File: src/rtl/alu_control_mdu.sv
// ALU control with funct decode, HI/LO registers and an iterative multiply/divide sequencer.
// Define ALU_CTRL_MULDIV_EN to build the MDU; otherwise MDU functs decode as illegal.
module alu_control_mdu #(
    parameter int WIDTH = 32,
    parameter int CNT_W = $clog2(WIDTH) + 1
) (
    input  logic             clk,
    input  logic             rst_n,
    input  logic [1:0]       alu_op,
    input  logic [5:0]       funct,
    input  logic             issue,
    input  logic [WIDTH-1:0] rs_val,
    input  logic [WIDTH-1:0] rt_val,
    output logic [3:0]       op,
    output logic             illegal,
    output logic             hilo_sel,
    output logic [WIDTH-1:0] hilo_rd,
    output logic             busy,
    output logic             stall,
    output logic             div0
);
    localparam logic [3:0] OP_AND  = 4'b0000;
    localparam logic [3:0] OP_OR   = 4'b0001;
    localparam logic [3:0] OP_ADD  = 4'b0010;
    localparam logic [3:0] OP_XOR  = 4'b0011;
    localparam logic [3:0] OP_SUB  = 4'b0110;
    localparam logic [3:0] OP_SLT  = 4'b0111;
    localparam logic [3:0] OP_SLTU = 4'b1000;
    localparam logic [3:0] OP_NOR  = 4'b1100;
    localparam logic [3:0] OP_ILL  = 4'b1111;

    always_comb begin
        op      = OP_ILL;
        illegal = 1'b0;
        case (alu_op)
            2'b00: op = OP_ADD;
            2'b01: op = OP_SUB;
            2'b11: op = OP_SLT;
            default: begin
                case (funct)
                    6'h20, 6'h21: op = OP_ADD;
                    6'h22, 6'h23: op = OP_SUB;
                    6'h24:        op = OP_AND;
                    6'h25:        op = OP_OR;
                    6'h26:        op = OP_XOR;
                    6'h27:        op = OP_NOR;
                    6'h2A:        op = OP_SLT;
                    6'h2B:        op = OP_SLTU;
`ifdef ALU_CTRL_MULDIV_EN
                    6'h10, 6'h11, 6'h12, 6'h13,
                    6'h18, 6'h19, 6'h1A, 6'h1B: op = OP_ADD;
`endif
                    default:      illegal = 1'b1;
                endcase
            end
        endcase
    end

`ifdef ALU_CTRL_MULDIV_EN
    localparam logic [1:0] S_IDLE = 2'd0;
    localparam logic [1:0] S_MUL  = 2'd1;
    localparam logic [1:0] S_DIV  = 2'd2;
    localparam logic [1:0] S_FIX  = 2'd3;
    localparam logic [CNT_W-1:0] LAST = CNT_W'(WIDTH - 1);

    logic [1:0]         state;
    logic [CNT_W-1:0]   cnt;
    logic [WIDTH-1:0]   hi, lo, acc_hi, acc_lo, opb;
    logic               is_div, neg_a, neg_r;
    logic               is_mdu, accept, sgn;
    logic [WIDTH-1:0]   abs_rs, abs_rt;
    logic [WIDTH:0]     msum, dshift, ddiff;
    logic [2*WIDTH-1:0] prod, prod_fix;

    // 0x10-0x13 and 0x18-0x1B: funct[5:4]=01, funct[2]=0
    assign is_mdu   = (alu_op == 2'b10) && (funct[5:4] == 2'b01) && !funct[2];
    assign busy     = (state != S_IDLE);
    assign stall    = issue && is_mdu && busy;
    assign accept   = issue && is_mdu && !busy;
    assign hilo_sel = is_mdu && !funct[3] && !funct[0];
    assign hilo_rd  = !hilo_sel ? '0 : (funct[1] ? lo : hi);

    // funct[0]=0 selects the signed variant of mult/div
    assign sgn    = !funct[0];
    assign abs_rs = (sgn && rs_val[WIDTH-1]) ? -rs_val : rs_val;
    assign abs_rt = (sgn && rt_val[WIDTH-1]) ? -rt_val : rt_val;

    assign msum     = {1'b0, acc_hi} + (acc_lo[0] ? {1'b0, opb} : '0);
    assign dshift   = {acc_hi, acc_lo[WIDTH-1]};
    assign ddiff    = dshift - {1'b0, opb};
    assign prod     = {acc_hi, acc_lo};
    assign prod_fix = neg_a ? -prod : prod;

    always_ff @(posedge clk or negedge rst_n) begin
        if (!rst_n) begin
            state  <= S_IDLE;
            cnt    <= '0;
            hi     <= '0;
            lo     <= '0;
            acc_hi <= '0;
            acc_lo <= '0;
            opb    <= '0;
            is_div <= 1'b0;
            neg_a  <= 1'b0;
            neg_r  <= 1'b0;
            div0   <= 1'b0;
        end else begin
            div0 <= 1'b0;
            case (state)
                S_IDLE: if (accept) begin
                    case (funct[3:0])
                        4'h1: hi <= rs_val;
                        4'h3: lo <= rs_val;
                        4'h8, 4'h9: begin
                            state  <= S_MUL;
                            is_div <= 1'b0;
                            cnt    <= '0;
                            acc_hi <= '0;
                            acc_lo <= abs_rs;
                            opb    <= abs_rt;
                            neg_a  <= sgn && (rs_val[WIDTH-1] ^ rt_val[WIDTH-1]);
                        end
                        4'hA, 4'hB: begin
                            if (rt_val == '0) begin
                                hi   <= rs_val;
                                lo   <= '1;
                                div0 <= 1'b1;
                            end else begin
                                state  <= S_DIV;
                                is_div <= 1'b1;
                                cnt    <= '0;
                                acc_hi <= '0;
                                acc_lo <= abs_rs;
                                opb    <= abs_rt;
                                neg_a  <= sgn && (rs_val[WIDTH-1] ^ rt_val[WIDTH-1]);
                                neg_r  <= sgn && rs_val[WIDTH-1];
                            end
                        end
                        default: ;
                    endcase
                end
                S_MUL: begin
                    acc_hi <= msum[WIDTH:1];
                    acc_lo <= {msum[0], acc_lo[WIDTH-1:1]};
                    cnt    <= cnt + 1'b1;
                    if (cnt == LAST) state <= S_FIX;
                end
                S_DIV: begin
                    acc_hi <= ddiff[WIDTH] ? dshift[WIDTH-1:0] : ddiff[WIDTH-1:0];
                    acc_lo <= {acc_lo[WIDTH-2:0], !ddiff[WIDTH]};
                    cnt    <= cnt + 1'b1;
                    if (cnt == LAST) state <= S_FIX;
                end
                default: begin
                    if (is_div) begin
                        lo <= neg_a ? -acc_lo : acc_lo;
                        hi <= neg_r ? -acc_hi : acc_hi;
                    end else begin
                        hi <= prod_fix[2*WIDTH-1:WIDTH];
                        lo <= prod_fix[WIDTH-1:0];
                    end
                    state <= S_IDLE;
                end
            endcase
        end
    end
`else
    logic unused_ok;
    assign unused_ok = ^{clk, rst_n, issue, rs_val, rt_val};
    assign busy      = 1'b0;
    assign stall     = 1'b0;
    assign div0      = 1'b0;
    assign hilo_sel  = 1'b0;
    assign hilo_rd   = '0;
`endif
endmodule
File: config.mk
export PLATFORM = ihp-sg13g2
export DESIGN_NAME = alu_control_mdu
export DESIGN_NICKNAME = d
export VERILOG_FILES = /design/src/rtl/alu_control_mdu.sv
export SDC_FILE = /design/constraint.sdc
export NUM_CORES = 1
export LEC_CHECK = 0
export ABC_AREA = 0
export BUFFER_PORTS_ARGS = -buffer_cell sg13g2_buf_2
export CELL_PAD_IN_SITES_DETAIL_PLACEMENT = 0
export CELL_PAD_IN_SITES_GLOBAL_PLACEMENT = 2
export CORE_ASPECT_RATIO = 1.2
export CORE_MARGIN = 24
export CORE_UTILIZATION = 10
export DETAILED_ROUTE_END_ITERATION = 10
export PLACE_DENSITY = 0.95
export SYNTH_ARGS = -nofsm -noshare
export SYNTH_HDL_FRONTEND = slang
export SYNTH_SLANG_ARGS = --single-unit
export TNS_END_PERCENT = 10
File: constraint.sdc
create_clock -name vclk -period 0.8
set_input_delay 0.12 -clock vclk [all_inputs]
set_output_delay 0.12 -clock vclk [all_outputs]
set_load 0.01 [all_outputs]
* Word-level counts from Yosys, hierarchy flattened
Cells that the tools add are included.
** Word-level totals
- Bits in registers :: 0
- Logic and storage cells :: 21
- Input bits :: 75
** Operators by class
- Equal/unequal tests :: 12
- Mux-type cells :: 4
- Reductions and logical operators :: 5
** Operators with widths (number)
- 6-bit equality test (second input constant) :: 10
- 4-bit case mux with 8 select lines :: 1
- 4-bit case mux with 3 select lines :: 1
- 10-bit OR reduction :: 1
- 2-bit OR reduction :: 2
- 3-bit OR reduction :: 1
- 2-bit by 1-bit equality test with 1-bit output (second input constant) :: 1
- 2-bit equality test (second input constant) :: 1
- 2-bit zero test :: 1
- 1-bit two-way mux :: 2

* Depth between registers and ports, before layout
Gate-level depths: netlist (run 1).
- Depth after elaboration :: 4
- Gate-level depth with buffers :: 4

* Worst setup path after synthesis (run 1)
No wires, ideal clock.
- Path kind :: input-to-output
- From :: in funct[3]
- To :: out op[2]
- Arrival time :: 528 ps
- Buffers on the path :: 0
- Path slack :: 152 ps
- Data required time :: 680 ps
- Stages :: 4
- Cell sequence :: nor2b_2 and3_1 o21ai_1 a21o_1
** On the way
- Longest elaborated chain between the ends :: 4
- Elaborated cells on any way between the ends :: 14
** Ends and longest elaborated chain
- start, declared :: RTL line 10 : input logic [5:0] funct,
- 6-bit equality test :: RTL line 40 : case (funct)
- 2-bit OR reduction
- 4-bit case mux with 8 select lines (*) :: RTL line 40
- 4-bit case mux with 3 select lines (*) :: RTL line 35 : case (alu_op)
- end, declared :: RTL line 14 : output logic [3:0] op,
Every way passes the cells marked *; elsewhere a longest branch is shown, timed or not.

* Worst setup path after layout (run 1)
- From :: in funct[3]
- To :: out op[0]
Same word-level chain as after synthesis.

==> metrics.txt, run 1 <==
# TYPE chip_impl_metric gauge
chip_impl_metric{name="cts_post_setup_buffers_inserted",unit=""} 0
chip_impl_info{name="worst_hold_startpoint",value="alu_op[0]"} 1
chip_impl_metric{name="hold_path_depth",unit=""} 3
chip_impl_metric{name="grt_max_degree",unit=""} 7
chip_impl_metric{name="seq_cells",unit=""} 0
chip_impl_metric{name="power_switching",unit="uW"} 76.7
chip_impl_metric{name="first_global_vias",unit=""} 345
chip_impl_metric{name="die_width",unit="um"} 114
chip_impl_metric{name="number_of_nets_in_the_layout",unit=""} 158
chip_impl_metric{name="layout.clock_buffers",unit=""} 0
chip_impl_metric{name="grtUsagemetal2",unit="%"} 3.37
chip_impl_metric{name="power.leakage",unit="uW"} 0.263
chip_impl_metric{name="top_level_ports",unit=""} 116
chip_impl_metric{name="syn_area_per_cell",unit="um2"} 8.18
chip_impl_metric{name="synth_top_area_share",unit="%"} 50.7
chip_impl_metric{name="holdBufCountCts",unit=""} 0
chip_impl_metric{name="gr-usage-all-layers",unit="%"} 1.66
chip_impl_metric{name="metal3_wirelength",unit="um"} 1110
chip_impl_metric{name="irDropWorstVdd",unit="V"} 0.000269
chip_impl_metric{name="power_per_cell_area",unit="mW/mm2"} 176
chip_impl_metric{name="n_antenna_cell",unit=""} 0
chip_impl_metric{name="finalMaxSlewViolations",unit=""} 0
chip_impl_info{name="crit_path_top_delay_cell",value="o21ai_1"} 1
chip_impl_metric{name="finalWeightedCongestion",unit=""} 0.524
chip_impl_metric{name="fillCellCount",unit=""} 377
chip_impl_info{name="worst_path_dominant_cell_family",value="simple AND/OR/NAND/NOR gates"} 1
chip_impl_metric{name="area.sequential",unit="um2"} 0
chip_impl_metric{name="chip_height",unit="um"} 127
chip_impl_metric{name="route.vias.total",unit=""} 300
chip_impl_metric{name="initial_core_util",unit="%"} 10.4
chip_impl_info{name="critical_path.endpoint_type",value="primary output"} 1
chip_impl_metric{name="drt_iter0_drc",unit=""} 6
chip_impl_metric{name="max_stage_delay_on_crit_path",unit="ns"} 0.10
chip_impl_metric{name="final-setup-viol-count",unit=""} 0
chip_impl_metric{name="globalRoutemetal3Util",unit="%"} 3.25
chip_impl_metric{name="fin_setup_tns",unit="ns"} 0
chip_impl_metric{name="sequentialPower",unit="uW"} 0
chip_impl_info{name="run_status",value="complete, no violations"} 1
chip_impl_info{name="largestPowerGroup",value="combinational logic"} 1
chip_impl_info{name="grt-busiest-layer",value="Metal2"} 1
chip_impl_metric{name="finalCritPeriodShare",unit="%"} 98.9
chip_impl_info{name="min_delay_worst_endpoint",value="op[2]"} 1
chip_impl_metric{name="grt_use_metal4",unit="%"} 0
chip_impl_metric{name="postRouteWirelength",unit="um"} 1950
chip_impl_metric{name="finalInstanceArea",unit="um2"} 713
chip_impl_metric{name="wire_per_inst",unit="um"} 24.1
chip_impl_metric{name="swShare",unit="%"} 61.3
chip_impl_metric{name="synth-seq-area-share",unit="%"} 0
chip_impl_metric{name="core-area",unit="mm2"} 0.00494
chip_impl_metric{name="worstPathArrival",unit="ns"} 0.67
chip_impl_info{name="criticalPathCategory",value="primary input to primary output"} 1
chip_impl_info{name="synth_top_cell_by_area",value="buf_1"} 1
chip_impl_metric{name="timing_worst_slew_pin_value",unit="ns"} 0.102
chip_impl_info{name="post_synth_main_area_contributors",value="buf_1 51%, nor2b_1 11%, a21oi_1 7.0%"} 1
chip_impl_metric{name="detailedPlacementHpwl",unit="um"} 1870
chip_impl_metric{name="drt-metal2-wl",unit="um"} 829
chip_impl_metric{name="comb_power_share",unit="%"} 99.8
chip_impl_metric{name="drtPass1Iterations",unit=""} 4
chip_impl_metric{name="yosys_warnings",unit=""} 0
chip_impl_metric{name="internal_power",unit="uW"} 48.2
chip_impl_metric{name="worstPathBufferInverterCount",unit=""} 3
chip_impl_metric{name="cp.depth",unit=""} 7
chip_impl_metric{name="comb_cell_power",unit="uW"} 125
chip_impl_metric{name="finalCriticalPeriod",unit="ns"} 0.791
chip_impl_metric{name="areaGrowthSynthToFinish",unit="%"} 38.4
chip_impl_metric{name="proportion_of_power_drawn_by_flip_flops_and_latches",unit="%"} 0
chip_impl_metric{name="num_rows",unit=""} 20
chip_impl_metric{name="post_synth_inst_count",unit=""} 63
chip_impl_metric{name="via_to_cell_ratio",unit=""} 3.70
chip_impl_metric{name="fp.dieArea",unit="mm2"} 0.0144
chip_impl_metric{name="critical_path_required",unit="ns"} 0.68
chip_impl_metric{name="critical_path_peak_fanout",unit=""} 3
chip_impl_info{name="rsz0062_at_grt",value="true"} 1
chip_impl_metric{name="sum_of_overflow_across_all_layers_after_global_routing",unit=""} 0
chip_impl_metric{name="timing.final.hold_violations",unit=""} 0
chip_impl_metric{name="drv.max_cap_violation_count",unit=""} 0
chip_impl_metric{name="drv_fanout",unit=""} 0
chip_impl_metric{name="grt_antenna_before_repair",unit=""} 0
chip_impl_metric{name="syn_area",unit="um2"} 515
chip_impl_metric{name="remaining_drc_errors",unit=""} 0
chip_impl_metric{name="netlist-cell-type-count",unit=""} 12
chip_impl_metric{name="well_tap_count",unit=""} 0
chip_impl_metric{name="grt_pass1_wl",unit="um"} 2580
chip_impl_info{name="crit_path_cell_trace",value="buf_16 > nor2b_2 > buf_1 > o21ai_1 > nand3_1 > and2_1 > buf_2"} 1
chip_impl_metric{name="proportion_of_layout_cells_with_a_drive_suffix_above_1",unit="%"} 19.8
chip_impl_metric{name="design_power_total",unit="uW"} 125
chip_impl_metric{name="fmaxAchievable",unit="GHz"} 1.26
chip_impl_metric{name="wl_metal4",unit="um"} 5
chip_impl_metric{name="holdWs",unit="ns"} 0.449
chip_impl_metric{name="ant_nets",unit=""} 0
chip_impl_metric{name="placement.cell_area",unit="um2"} 670
chip_impl_info{name="min-delay-path-class",value="primary input to primary output"} 1
chip_impl_info{name="critPathLaunchType",value="primary input"} 1
chip_impl_metric{name="max_transition_margin",unit="%"} 95.9
chip_impl_metric{name="port_buffers",unit=""} 13
[stage by stage]
step           utilization, %  cells  worst slack [ns]
6_report                 14.4     81           0.00864
5_1_grt                  14.4     81           -0.0586
4_1_cts                  14.4     81           0.00170
3_5_place_dp             13.6     81           -0.0314
3_3_place_gp             13.6     81           -0.0358
2_1_floorplan               -     98             0.152
[worst max-delay path by stage]
stage | from | endpoint | slack [ns]
after floorplan | funct[3] | op[2] | 0.15
after global placement | funct[3] | op[2] | -0.04
after detailed placement | funct[3] | op[2] | -0.03
after CTS | funct[3] | op[2] | 0.002
after global routing | funct[3] | op[0] | -0.06
final | funct[3] | op[0] | 0.009
[cell type report]
cell class	instances	area (um2)	share of cell area, %
repair buffers	19	198	27.7
multi-input cells	26	254	35.6
tie cells	36	261	36.6
[metal layers]
layer,share of wire [%],vias up
Metal1,-,165
Metal5,0,-
Metal4,0.26,0
Metal2,43,131
Metal3,57,4
[cell usage after synthesis]
| cell | number |
|---|---|
| nor2b_2 | 1 |
| a21oi_1 | 4 |
| a21o_1 | 2 |
| o21ai_1 | 4 |
| nand3_1 | 1 |
| and2_1 | 1 |
| and3_1 | 1 |
| nor2b_1 | 6 |
| tielo | 1 |
| nand2b_1 | 4 |
| nor2_1 | 2 |
| buf_1 | 36 |
[placed cells by master (no fill, tap or decap)]
cell type,instances
nor2_1,2
nand2b_1,4
and3_1,1
nand3_1,1
buf_2,12
buf_1,6
a21oi_1,4
o21ai_1,4
buf_16,1
tielo,36
nor2b_2,3
nor2b_1,4
a21o_1,2
and2_1,1
[tightest hold or removal path: cells and delay by family]
family / cells / cell delay [ns]
AO/OA/AOI/OAI: 1 / 0.06
buffers and inverters: 2 / 0.14
[cells by family after synthesis]
kind of cell | share of synthesized area [%]
compound gates | 19.0
buf+inv | 50.7
other cells | 1.41
simple gates | 28.9
[power by group through the flow]
stage / logic, uW / clock network (uW) / registers, uW
after floorplan: 98.8 / 0 / 0
after global placement: 105 / 0 / 0
after detailed placement: 105 / 0 / 0
after CTS: 115 / 0 / 0
after global routing: 141 / 0 / 0
[timing repair]
item,in CTS,in global routing
resized for setup,3,1
pin swaps,3,0
hold endpoints to repair,0,0
setup endpoints to repair,3,4
Note: power is estimated with default switching activity, not from simulation.
==> run 2: changes to the inputs <==
--- a/config.mk
+++ b/config.mk
@@ -10,10 +10,10 @@
 export CELL_PAD_IN_SITES_DETAIL_PLACEMENT = 0
 export CELL_PAD_IN_SITES_GLOBAL_PLACEMENT = 2
 export CORE_ASPECT_RATIO = 1.2
-export CORE_MARGIN = 24
 export CORE_UTILIZATION = 10
 export DETAILED_ROUTE_END_ITERATION = 10
 export PLACE_DENSITY = 0.95
+export REMOVE_ABC_BUFFERS = 1
 export SYNTH_ARGS = -nofsm -noshare
 export SYNTH_HDL_FRONTEND = slang
 export SYNTH_SLANG_ARGS = --single-unit
==> metrics.txt, run 2 (synthesized netlist as in run 1, its figures left out) <==
# TYPE chip_impl_metric gauge
chip_impl_metric{name="grt_antenna_before_repair",unit=""} 0
chip_impl_metric{name="initial_core_util",unit="%"} 10.5
chip_impl_metric{name="critical_path_required",unit="ns"} 0.68
chip_impl_metric{name="finalMaxSlewViolations",unit=""} 0
chip_impl_metric{name="finalCritPeriodShare",unit="%"} 97.5
chip_impl_info{name="critical_path.endpoint_type",value="primary output"} 1
chip_impl_metric{name="fin_setup_tns",unit="ns"} 0
chip_impl_metric{name="well_tap_count",unit=""} 0
chip_impl_metric{name="timing.final.hold_violations",unit=""} 0
chip_impl_metric{name="grt_pass1_wl",unit="um"} 2170
chip_impl_metric{name="fmaxAchievable",unit="GHz"} 1.28
chip_impl_metric{name="fp.dieArea",unit="mm2"} 0.0114
chip_impl_info{name="worst_path_dominant_cell_family",value="simple AND/OR/NAND/NOR gates"} 1
chip_impl_metric{name="cts_post_setup_buffers_inserted",unit=""} 0
chip_impl_info{name="critPathLaunchType",value="primary input"} 1
chip_impl_metric{name="power_per_cell_area",unit="mW/mm2"} 175
chip_impl_metric{name="proportion_of_power_drawn_by_flip_flops_and_latches",unit="%"} 0
chip_impl_metric{name="sequentialPower",unit="uW"} 0
chip_impl_metric{name="critical_path_peak_fanout",unit=""} 2
chip_impl_metric{name="final-setup-viol-count",unit=""} 0
chip_impl_info{name="critical_path.startpoint",value="funct[3]"} 1
chip_impl_info{name="most_frequent_cells_in_the_layout",value="36 x tielo, 12 x buf_2"} 1
chip_impl_metric{name="timing_worst_slew_pin_value",unit="ns"} 0.0872
chip_impl_metric{name="worstPathBufferInverterCount",unit=""} 2
chip_impl_info{name="worst_hold_startpoint",value="alu_op[0]"} 1
chip_impl_info{name="rsz0062_at_grt",value="true"} 1
chip_impl_info{name="run_status",value="complete, no violations"} 1
chip_impl_metric{name="finalWeightedCongestion",unit=""} 0.545
chip_impl_metric{name="n_antenna_cell",unit=""} 0
chip_impl_metric{name="internal_power",unit="uW"} 52.0
chip_impl_metric{name="irDropWorstVdd",unit="V"} 0.00128
chip_impl_metric{name="die_width",unit="um"} 101
chip_impl_metric{name="layout.clock_buffers",unit=""} 0
chip_impl_metric{name="wire_per_inst",unit="um"} 20.3
chip_impl_metric{name="power.leakage",unit="uW"} 0.257
chip_impl_metric{name="fillCellCount",unit=""} 393
chip_impl_metric{name="swShare",unit="%"} 59.3
chip_impl_metric{name="chip_height",unit="um"} 114
chip_impl_metric{name="detailedPlacementHpwl",unit="um"} 1530
chip_impl_metric{name="max_stage_delay_on_crit_path",unit="ns"} 0.13
chip_impl_metric{name="port_buffers",unit=""} 13
chip_impl_info{name="criticalPathCategory",value="primary input to primary output"} 1
chip_impl_info{name="crit_path_top_delay_cell",value="and3_1"} 1
chip_impl_metric{name="num_rows",unit=""} 20
chip_impl_metric{name="sum_of_overflow_across_all_layers_after_global_routing",unit=""} 0
chip_impl_metric{name="power_switching",unit="uW"} 76.0
chip_impl_metric{name="gr-usage-all-layers",unit="%"} 1.67
chip_impl_metric{name="ant_nets",unit=""} 0
chip_impl_info{name="crit_path_cell_trace",value="buf_16 > nor2b_2 > and3_1 > o21ai_1 > a21o_1 > buf_2"} 1
chip_impl_metric{name="comb_cell_power",unit="uW"} 128
chip_impl_metric{name="comb_power_share",unit="%"} 99.8
chip_impl_metric{name="route.vias.total",unit=""} 285
chip_impl_metric{name="drv_fanout",unit=""} 0
chip_impl_metric{name="worstPathArrival",unit="ns"} 0.66
chip_impl_metric{name="number_of_nets_in_the_layout",unit=""} 157
chip_impl_metric{name="proportion_of_layout_cells_with_a_drive_suffix_above_1",unit="%"} 23.8
chip_impl_info{name="mostFrequentLayoutCell",value="tielo"} 1
chip_impl_info{name="largestPowerGroup",value="combinational logic"} 1
chip_impl_metric{name="remaining_drc_errors",unit=""} 0
chip_impl_info{name="min-delay-path-class",value="primary input to primary output"} 1
chip_impl_metric{name="seq_cells",unit=""} 0
chip_impl_metric{name="via_to_cell_ratio",unit=""} 3.56
chip_impl_metric{name="design_power_total",unit="uW"} 128
chip_impl_metric{name="drv.max_cap_violation_count",unit=""} 0
chip_impl_metric{name="grt_max_degree",unit=""} 7
chip_impl_metric{name="first_global_vias",unit=""} 341
chip_impl_metric{name="drt_iter0_drc",unit=""} 15
chip_impl_metric{name="core-area",unit="mm2"} 0.00490
chip_impl_metric{name="area.sequential",unit="um2"} 0
chip_impl_metric{name="areaGrowthSynthToFinish",unit="%"} 42.3
chip_impl_metric{name="top_level_ports",unit=""} 116
chip_impl_metric{name="finalCriticalPeriod",unit="ns"} 0.780
chip_impl_metric{name="max_transition_margin",unit="%"} 96.5
chip_impl_metric{name="postRouteWirelength",unit="um"} 1630
chip_impl_metric{name="drtPass1Iterations",unit=""} 2
run 2: final timing paths:
| path | depth (start not counted) | to |
|---|---|---|
| worst min-delay path | 3 | op[2] |
| worst max-delay path | 6 | op[2] |
run 2: power by group through the flow:
| stage | logic [uW] | registers [uW] | clock network (uW) |
|---|---|---|---|
| 2_1_floorplan | 64.8 | 0 | 0 |
| 3_3_place_gp | 107 | 0 | 0 |
| 3_5_place_dp | 108 | 0 | 0 |
| 4_1_cts | 113 | 0 | 0 |
| 5_1_grt | 143 | 0 | 0 |
run 2: worst min-delay path, cell delays in order:
cell and delay (ns):
buf_2 0.06, a21o_1 0.06, buf_2 0.08
run 2: through the flow:
step | util (%) | hold WS (ns) | cells | setup WS (ns) | cell area (um2)
after floorplan | - | 0.308 | 62 | 0.152 | 508
after global placement | 13.9 | 0.444 | 80 | -0.0318 | 679
after detailed placement | 13.9 | 0.447 | 80 | -0.0229 | 679
after CTS | 14.2 | 0.447 | 80 | 0.00414 | 697
after global routing | 15.0 | 0.462 | 80 | -0.0728 | 733
final | 15.0 | 0.444 | 80 | 0.0201 | 733
run 2: timing repair:
| item | CTS | global route |
|---|---|---|
| resized for setup | 2 | 4 |
| hold endpoints to repair | 0 | 0 |
| setup endpoints to repair | 3 | 4 |
| hold buffers | 0 | 0 |
| pin swaps | 3 | 6 |
run 2: final cells by class:
type / count / area, um2 / share of cell area (%)
multi-input cells: 26 / 265 / 36.1
tie cells: 36 / 261 / 35.6
repair buffers: 18 / 207 / 28.2
run 2: per-layer routing:
layer	GRT usage [%]	vias up	wire, um
Metal2	2.44	123	528
Metal4	0	0	0
Metal3	4.03	0	1100
Metal5	0	-	0
Metal1	-	162	-
==> run 3: changes to the inputs <==
--- a/config.mk
+++ b/config.mk
@@ -14,6 +14,7 @@
 export DETAILED_ROUTE_END_ITERATION = 10
 export PLACE_DENSITY = 0.95
 export REMOVE_ABC_BUFFERS = 1
+export SETUP_SLACK_MARGIN = 0.2
 export SYNTH_ARGS = -nofsm -noshare
 export SYNTH_HDL_FRONTEND = slang
 export SYNTH_SLANG_ARGS = --single-unit
==> constraint.sdc (replaced) <==
create_clock -name vclk -period 0.85
set_input_delay 0.1275 -clock vclk [all_inputs]
set_output_delay 0.1275 -clock vclk [all_outputs]
set_load 0.01 [all_outputs]
==> metrics.txt, run 3 (synthesized netlist as in run 1, its figures left out) <==
# TYPE chip_impl_metric gauge
chip_impl_info{name="run_status",value="complete, no violations"} 1
chip_impl_metric{name="final-instance-count-excl-fill",unit=""} 76
chip_impl_metric{name="drv_fanout",unit=""} 0
chip_impl_metric{name="critical_path_peak_fanout",unit=""} 2
chip_impl_metric{name="postRouteWirelength",unit="um"} 1560
chip_impl_metric{name="final-setup-viol-count",unit=""} 0
chip_impl_metric{name="power.leakage",unit="uW"} 0.256
chip_impl_metric{name="design_power_total",unit="uW"} 134
chip_impl_metric{name="timing.final.hold_violations",unit=""} 0
chip_impl_metric{name="seq_cells",unit=""} 0
chip_impl_metric{name="num_rows",unit=""} 20
chip_impl_metric{name="max_stage_delay_on_crit_path",unit="ns"} 0.13
chip_impl_metric{name="fmaxAchievable",unit="GHz"} 1.24
chip_impl_metric{name="fin_setup_tns",unit="ns"} 0
chip_impl_metric{name="grt_use_metal4",unit="%"} 0
chip_impl_metric{name="sequentialPower",unit="uW"} 0
chip_impl_info{name="largestPowerGroup",value="combinational logic"} 1
chip_impl_metric{name="area.sequential",unit="um2"} 0
chip_impl_metric{name="chip_height",unit="um"} 114
chip_impl_metric{name="internal_power",unit="uW"} 63.1
chip_impl_metric{name="top_level_ports",unit=""} 116
chip_impl_metric{name="drv.max_cap_violation_count",unit=""} 0
chip_impl_metric{name="core-area",unit="mm2"} 0.00490
chip_impl_metric{name="layout.clock_buffers",unit=""} 0
chip_impl_info{name="critPathLaunchType",value="primary input"} 1
chip_impl_metric{name="via_to_cell_ratio",unit=""} 3.68
chip_impl_metric{name="power_switching",unit="uW"} 71.0
chip_impl_metric{name="globalRoutemetal3Util",unit="%"} 3.83
chip_impl_metric{name="post-route-util",unit="%"} 16.1
chip_impl_info{name="min-delay-path-class",value="primary input to primary output"} 1
chip_impl_metric{name="comb_power_share",unit="%"} 99.8
chip_impl_metric{name="cts_post_setup_buffers_inserted",unit=""} 0
chip_impl_metric{name="finalMaxSlewViolations",unit=""} 0
chip_impl_metric{name="number_of_nets_in_the_layout",unit=""} 153
chip_impl_metric{name="port_buffers",unit=""} 13
chip_impl_metric{name="finalCritPeriodShare",unit="%"} 94.6
chip_impl_metric{name="proportion_of_layout_cells_with_a_drive_suffix_above_1",unit="%"} 27.6
chip_impl_metric{name="grt_pass1_wl",unit="um"} 2090
chip_impl_metric{name="areaGrowthSynthToFinish",unit="%"} 52.8
chip_impl_info{name="worst_path_dominant_cell_family",value="simple AND/OR/NAND/NOR gates"} 1
chip_impl_metric{name="die_width",unit="um"} 101
chip_impl_metric{name="critical_path_required",unit="ns"} 0.72
chip_impl_metric{name="wire_per_inst",unit="um"} 20.5
chip_impl_info{name="grt-busiest-layer",value="Metal3"} 1
chip_impl_metric{name="well_tap_count",unit=""} 0
chip_impl_info{name="rsz0062_at_grt",value="true"} 1
chip_impl_metric{name="route.vias.total",unit=""} 280
chip_impl_metric{name="max_transition_margin",unit="%"} 96.4
chip_impl_metric{name="detailedPlacementHpwl",unit="um"} 1480
chip_impl_metric{name="remaining_drc_errors",unit=""} 0
chip_impl_metric{name="grt_max_degree",unit=""} 7
chip_impl_info{name="crit_path_cell_trace",value="buf_16 > nor2b_2 > and3_1 > o21ai_1 > a21o_1 > buf_2"} 1
chip_impl_metric{name="gr-usage-all-layers",unit="%"} 1.61
chip_impl_info{name="critical_path.endpoint_type",value="primary output"} 1
chip_impl_metric{name="first_global_vias",unit=""} 332
chip_impl_metric{name="irDropWorstVdd",unit="V"} 0.000684
chip_impl_metric{name="worstPathArrival",unit="ns"} 0.68
chip_impl_metric{name="proportion_of_power_drawn_by_flip_flops_and_latches",unit="%"} 0
chip_impl_metric{name="initial_core_util",unit="%"} 10.5
chip_impl_metric{name="swShare",unit="%"} 52.8
chip_impl_info{name="mostFrequentLayoutCell",value="tielo"} 1
chip_impl_metric{name="worstPathBufferInverterCount",unit=""} 2
chip_impl_metric{name="dpl.cell_count",unit=""} 76
chip_impl_metric{name="drtPass1Iterations",unit=""} 2
chip_impl_metric{name="grtUsagemetal2",unit="%"} 2.40
chip_impl_metric{name="finalCriticalPeriod",unit="ns"} 0.804
chip_impl_metric{name="finalWeightedCongestion",unit=""} 0.545
chip_impl_metric{name="n_antenna_cell",unit=""} 0
chip_impl_metric{name="fp.dieArea",unit="mm2"} 0.0114
chip_impl_metric{name="holdBufCountCts",unit=""} 0
chip_impl_metric{name="grt_antenna_before_repair",unit=""} 0
chip_impl_metric{name="ant_nets",unit=""} 0
chip_impl_metric{name="drt_iter0_drc",unit=""} 8
chip_impl_metric{name="sum_of_overflow_across_all_layers_after_global_routing",unit=""} 0
chip_impl_metric{name="power_per_cell_area",unit="mW/mm2"} 171
chip_impl_metric{name="comb_cell_power",unit="uW"} 134
chip_impl_metric{name="timing_worst_slew_pin_value",unit="ns"} 0.0908
chip_impl_info{name="criticalPathCategory",value="primary input to primary output"} 1
chip_impl_info{name="crit_path_top_delay_cell",value="and3_1"} 1
chip_impl_info{name="most_frequent_cells_in_the_layout",value="36 x tielo, 10 x buf_2, 4 x nor2b_1, 4 x o21ai_1"} 1
-- run 3: cell count changes in the layout (fill, tap and decap cells not counted), sizes merged --
cell / change
buf: -4
-- run 3: path summary, 6_finish.rpt --
kind | start | endpoint | slack [ns] | depth (start not counted)
worst max-delay path | funct[3] | op[2] | 0.05 | 6
worst min-delay path | alu_op[0] | op[2] | 0.46 | 3
-- run 3: what timing repair did --
| item | CTS | global route |
|---|---|---|
| endpoints found under the setup margin | 5 | 5 |
| resized for setup | 5 | 10 |
| pin swaps | 4 | 8 |
-- run 3: layout make-up --
| class | instances | area [um2] |
|---|---|---|
| tie | 36 | 261 |
| multi-input combinational | 26 | 276 |
| fill | 382 | 4110 |
| timing repair buffer | 14 | 250 |
-- run 3: metal layers --
layer | wire, um | vias to the layer above
Metal1 | - | 154
Metal2 | 473 | 126
Metal3 | 1090 | 0
Metal4 | 0 | 0
Metal5 | 0 | -
-- run 3: worst min-delay path: stages --
cell	delay, ns
buf_2	0.06
a21o_1	0.06
buf_2	0.08
-- run 3: through the flow --
| step | hold WS [ns] | worst slack (ns) | area [um2] |
|---|---|---|---|
| after floorplan | 0.323 | 0.187 | 508 |
| after global placement | 0.458 | 0.00767 | 635 |
| after detailed placement | 0.459 | 0.0226 | 635 |
| after CTS | 0.459 | 0.0477 | 684 |
| after global routing | 0.474 | 0.0102 | 787 |
| final | 0.459 | 0.0461 | 787 |
-- run 3: power by group through the flow --
stage	registers [uW]	logic (uW)	clock network, uW
after global routing	0	148	0
after CTS	0	104	0
after detailed placement	0	93.6	0
after global placement	0	94.0	0
after floorplan	0	61.0	0
